==> src/rtl/pipeline_stage_chain.sv <==
// In-order pipeline of NUM_STAGES payload registers with per-stage stall and
// flush, plus saturating bubble and retire statistics counters.
//
// Ports:
//   clk, rst        clock; asynchronous active-high reset
//   in_valid/in_data/in_ready   decode-side handshake into stage 0
//   stall_in[k]     stage k occupant must not advance (propagates backwards)
//   flush_in[k]     kill stage k contents at the next edge
//   clr_cnt_in      synchronous clear of both counters
//   stage_valid_o / stage_data_o   per-stage state
//   retire_valid_o / retire_data_o last stage leaving the pipe this cycle
//   bubble_cnt_o / retire_cnt_o    saturating statistics counters
module pipeline_stage_chain #(
   parameter int unsigned NUM_STAGES = 3,
   parameter int unsigned DATA_W     = 64,
   parameter int unsigned CNT_W      = 16
) (
   input  logic                                 clk,
   input  logic                                 rst,
   input  logic                                 in_valid,
   input  logic [DATA_W-1:0]                    in_data,
   output logic                                 in_ready,
   input  logic [NUM_STAGES-1:0]                stall_in,
   input  logic [NUM_STAGES-1:0]                flush_in,
   input  logic                                 clr_cnt_in,
   output logic [NUM_STAGES-1:0]                stage_valid_o,
   output logic [NUM_STAGES-1:0][DATA_W-1:0]    stage_data_o,
   output logic                                 retire_valid_o,
   output logic [DATA_W-1:0]                    retire_data_o,
   output logic [CNT_W-1:0]                     bubble_cnt_o,
   output logic [CNT_W-1:0]                     retire_cnt_o
);

   localparam int unsigned LAST = NUM_STAGES - 1;

   logic [NUM_STAGES-1:0]             valid_q, valid_d;
   logic [NUM_STAGES-1:0][DATA_W-1:0] data_q, data_d;
   logic [CNT_W-1:0]                  bubble_cnt_q, bubble_cnt_d;
   logic [CNT_W-1:0]                  retire_cnt_q, retire_cnt_d;
   logic [NUM_STAGES-1:0]             hold_c;
   logic                              bubble_c;
   logic                              retire_c;

   // Hold propagates backwards: a stalled stage freezes everything behind it.
   always_comb begin
      hold_c       = '0;
      hold_c[LAST] = stall_in[LAST];
      for (int k = int'(NUM_STAGES) - 2; k >= 0; k--) begin
         hold_c[k] = stall_in[k] | hold_c[k+1];
      end
   end

   assign in_ready = ~hold_c[0];
   assign retire_c = valid_q[LAST] & ~stall_in[LAST] & ~flush_in[LAST];

   // Stage advance: hold, load from predecessor, or bubble when the
   // predecessor is held. A flushed source never propagates its valid bit,
   // and a flushed destination keeps its old data.
   always_comb begin
      valid_d  = valid_q;
      data_d   = data_q;
      bubble_c = 1'b0;
      if (!hold_c[0] && !flush_in[0]) begin
         valid_d[0] = in_valid;
         data_d[0]  = in_data;
      end
      for (int k = 1; k < int'(NUM_STAGES); k++) begin
         if (!hold_c[k] && hold_c[k-1]) begin
            valid_d[k] = 1'b0;
            if (valid_q[k-1]) begin
               bubble_c = 1'b1;
            end
         end else if (!hold_c[k] && !flush_in[k]) begin
            valid_d[k] = valid_q[k-1] & ~flush_in[k-1];
            data_d[k]  = data_q[k-1];
         end
      end
      valid_d = valid_d & ~flush_in;
   end

   // Saturating counters; clear wins over a same-cycle increment.
   always_comb begin
      bubble_cnt_d = bubble_cnt_q;
      retire_cnt_d = retire_cnt_q;
      if (clr_cnt_in) begin
         bubble_cnt_d = '0;
         retire_cnt_d = '0;
      end else begin
         if (bubble_c && (bubble_cnt_q != '1)) begin
            bubble_cnt_d = bubble_cnt_q + CNT_W'(1);
         end
         if (retire_c && (retire_cnt_q != '1)) begin
            retire_cnt_d = retire_cnt_q + CNT_W'(1);
         end
      end
   end

   // State registers.
   always_ff @(posedge clk or posedge rst) begin
      if (rst) begin
         valid_q      <= '0;
         data_q       <= '0;
         bubble_cnt_q <= '0;
         retire_cnt_q <= '0;
      end else begin
         valid_q      <= valid_d;
         data_q       <= data_d;
         bubble_cnt_q <= bubble_cnt_d;
         retire_cnt_q <= retire_cnt_d;
      end
   end

   assign stage_valid_o  = valid_q;
   assign stage_data_o   = data_q;
   assign retire_valid_o = retire_c;
   assign retire_data_o  = data_q[LAST];
   assign bubble_cnt_o   = bubble_cnt_q;
   assign retire_cnt_o   = retire_cnt_q;

endmodule

==> config.mk <==
export PLATFORM = asap7
export DESIGN_NAME = pipeline_stage_chain
export DESIGN_NICKNAME = d
export VERILOG_FILES = /design/src/rtl/pipeline_stage_chain.sv
export SDC_FILE = /design/constraint.sdc
export NUM_CORES = 1
export LEC_CHECK = 0
export BUFFER_PORTS_ARGS = -buffer_cell BUFx2_ASAP7_75t_R
export CORE_UTILIZATION = 57
export CORNER = WC
export DETAILED_ROUTE_END_ITERATION = 8
export PLACE_DENSITY = 0.87
export SETUP_SLACK_MARGIN = 50.0
export SYNTH_ARGS = -nofsm -noshare
export SYNTH_HDL_FRONTEND = slang
export SYNTH_SLANG_ARGS = --single-unit
==> constraint.sdc <==
# times in ps, capacitances in fF
create_clock -name clk -period 3670 [get_ports clk]
set_clock_uncertainty 20 [all_clocks]
set_input_delay 367 -clock clk [delete_from_list [all_inputs] [get_ports clk]]
set_output_delay 367 -clock clk [all_outputs]
set_load 5 [all_outputs]
==> impl_metrics.ini <==
[status]
outcome = finished clean

[floorplan]
rows = 61
fp.dieW_um = 18.56
core-area_um2 = 272.2
num_io_pins = 367
initial_core_util_pct = 57.45
dieArea_um2 = 344.5
die-height_um = 18.56

[cts]
clk_latency_ps = 142
postCtsSetupBuffers = 0
cts_buffer_depth = 3
cts_hold_buf = 0
cts_max_level = 1
tritoncts = built
path_clk_slew_ps = 22
cts_buffers = 27
cts_sinks = 227
post_cts_resized = 0
root_buffer = BUFx4

[timing]
period_minus_slack_ps = 1012
fin_setup_tns_ps = 0
slew_violations = 0
setup_violations = 0
clock.fmax_mhz = 988.5
final_hold_viol_count = 0
rsz0062_at_grt = no
period_share_pct = 27.56
worstMarginPinSlew_ps = 273.8
relSlewSlack_pct = 14.42

[synth]
synth_cell_types = 34
syn_inst = 1101
async_flop_share_pct = 100.0
ys_ff_latch = 227
synth_top_area_share_pct = 55.04
netlist_top_cells_area = DFFASRHQNx1 55%, OA21x2 13%, NAND2x1 7.4%
ys_seq_area_share_pct = 55.04
synth_ff_type = DFFASRHQNx1
synth_area_um2 = 156.3
avgSynthCellArea_um2 = 0.1420
ys.warnings.count = 1
synth_top_cell_by_area = DFFASRHQNx1

[routing]
drt_iter0_drc = 303
m2_length_um = 1088
wl_m3_um = 1643
drcViolationCount = 0
routed_via_density = 6.508
drt_wl_total_um = 3472
vias = 11370
wire_per_inst_um = 1.987
firstDrtPassIters = 3
ant_nets = 0
wl_m4_um = 522

[power]
power_leakage_nw = 1824
swShare_pct = 36.93
p_switching_uw = 67.93
p_seq_share_pct = 37.6
power_uw = 183.9
p_clk_share_pct = 25.5
ir_drop_mv = 0.7014
p_int_uw = 114.2
power_density_nw_per_um2 = 944.2
comb_power_share_pct = 36.9

[grt]
grt_pass1_vias = 10341
grt_use_total_pct = 11.94
grt_pass1_wl_um = 5377
grt_overflow_total = 0
grt_max_degree = 96

[critical_path]
startpoint_type = input port
path_class = in -> out
end_kind = output pin
critPathRequiredTime_ps = 3283
critical_path_peak_fanout = 69
r2r_cells = 5
arrival_ps = 625

[worst_hold_path]
hp-class = reg -> reg
holdPathStages = 1

[place]
place_area_um2 = 187.7
dp_hpwl_um = 2633
place_inst = 1698
io_buffer_count = 366
gp_congestion = 0.5838

[final_layout]
num_antenna_cells = 0
area_growth_syn_to_layout_pct = 24.61
stdcell_count = 1747
drive_above_1_share_pct = 40.12
nNetsFinal = 1679
stdcell_area_um2 = 194.8
final_core_util_pct = 71.58

[job]
cap_violations = 0
power groups by stage:
stage / Clock, mW / Combinational (mW) / Sequential (mW)
final: 0.0470 / 0.0679 / 0.0691
after global routing: 0.0495 / 0.0703 / 0.0696
after CTS: 0.0475 / 0.0681 / 0.0691
after detailed placement: 0 / 0.0679 / 0.0701
after global placement: 0 / 0.0673 / 0.0699
after floorplan: 0 / 0.0516 / 0.0701
cells by family after synthesis:
group           count (synthesis)  share of synthesized area [%]
flops                         227                          55.04
buf+inv                       362                          12.80
simple gates                  274                          15.86
compound gates                229                          15.42
xor+xnor                        8                         0.8486
other cells                     1                        0.02798
critical path, cell delays in order:
cell and delay [ps]:
BUFx2 41, OR3x1 49, BUFx5 75, INVx1 30
BUFx2 49
synthesized netlist by cell type (5+ instances only):
cell type      n
AND2x2        10
NAND2x1      132
BUFx2        117
OR3x1         79
OR4x1         11
AOI21x1        8
AO21x1         7
NOR2x1        11
INVx1        236
OA211x2        5
AND3x1        10
OA21x2       193
BUFx6f         6
XNOR2x2        5
OAI21x1       10
DFFASRHQNx1  227
final timing paths:
path | slack (ps) | to | from
max in group asynchronous | 3136 | stage_data_o[40] | rst
min reg2reg | 73 | bubble_cnt_o[15] | bubble_cnt_o[15]
min in group asynchronous | 258 | stage_data_o[43] | rst
min | 73 | bubble_cnt_o[15] | bubble_cnt_o[15]
max | 2658 | in_ready | stall_in[2]
max reg2reg | 3145 | retire_cnt_o[14] | retire_cnt_o[7]
sequential cells by signal, summed over array words and instances, names as in the netlist:
register,flops
bubble_cnt_o,16
retire_cnt_o,16
retire_data_o,64
stage_data_o,128
stage_valid_o,3
placed cells by master (no fill, tap or decap), drive strengths merged, types with 2 or more instances in the layout:
master	count
XNOR2	8
OA211	5
AND5	2
BUF	423
OR4	15
DFFASRHQN	227
AOI211	2
OR3	79
TIEHI	227
NAND2	133
AOI21	8
INV	237
AO21	7
NOR3	3
NOR2	12
OAI21	10
AND3	12
AND2	10
OR2	3
OR5	4
OA21	193
per-stage QoR:
step	setup slack, ps	hold slack (ps)
after global placement	2665	70.37
after detailed placement	2661	73.35
final	2658	73.31
after CTS	2661	73.80
after global routing	2650	77.32
after floorplan	2183	66.17
layout make-up:
class                   count  area, µm²
tie cells                 227      9.929
fillers                  1354      77.33
clock inverters             1     0.1021
clock buffers              48      6.984
flip-flops and latches    227      86.05
multi-input cells         511      50.23
inverters                 236      10.37
repair buffers            375      27.60
well taps                 122      3.558
per-layer routing:
metal,up-vias,GRT usage (%),share of wire (%)
M1,4118,-,-
M2,5997,27.36,31
M3,987,23.46,47
M4,264,4.569,15
M5,4,3.938,6.2
M6,0,0,0.086
M7,-,0,0
Power figures use the tool's default switching activity.
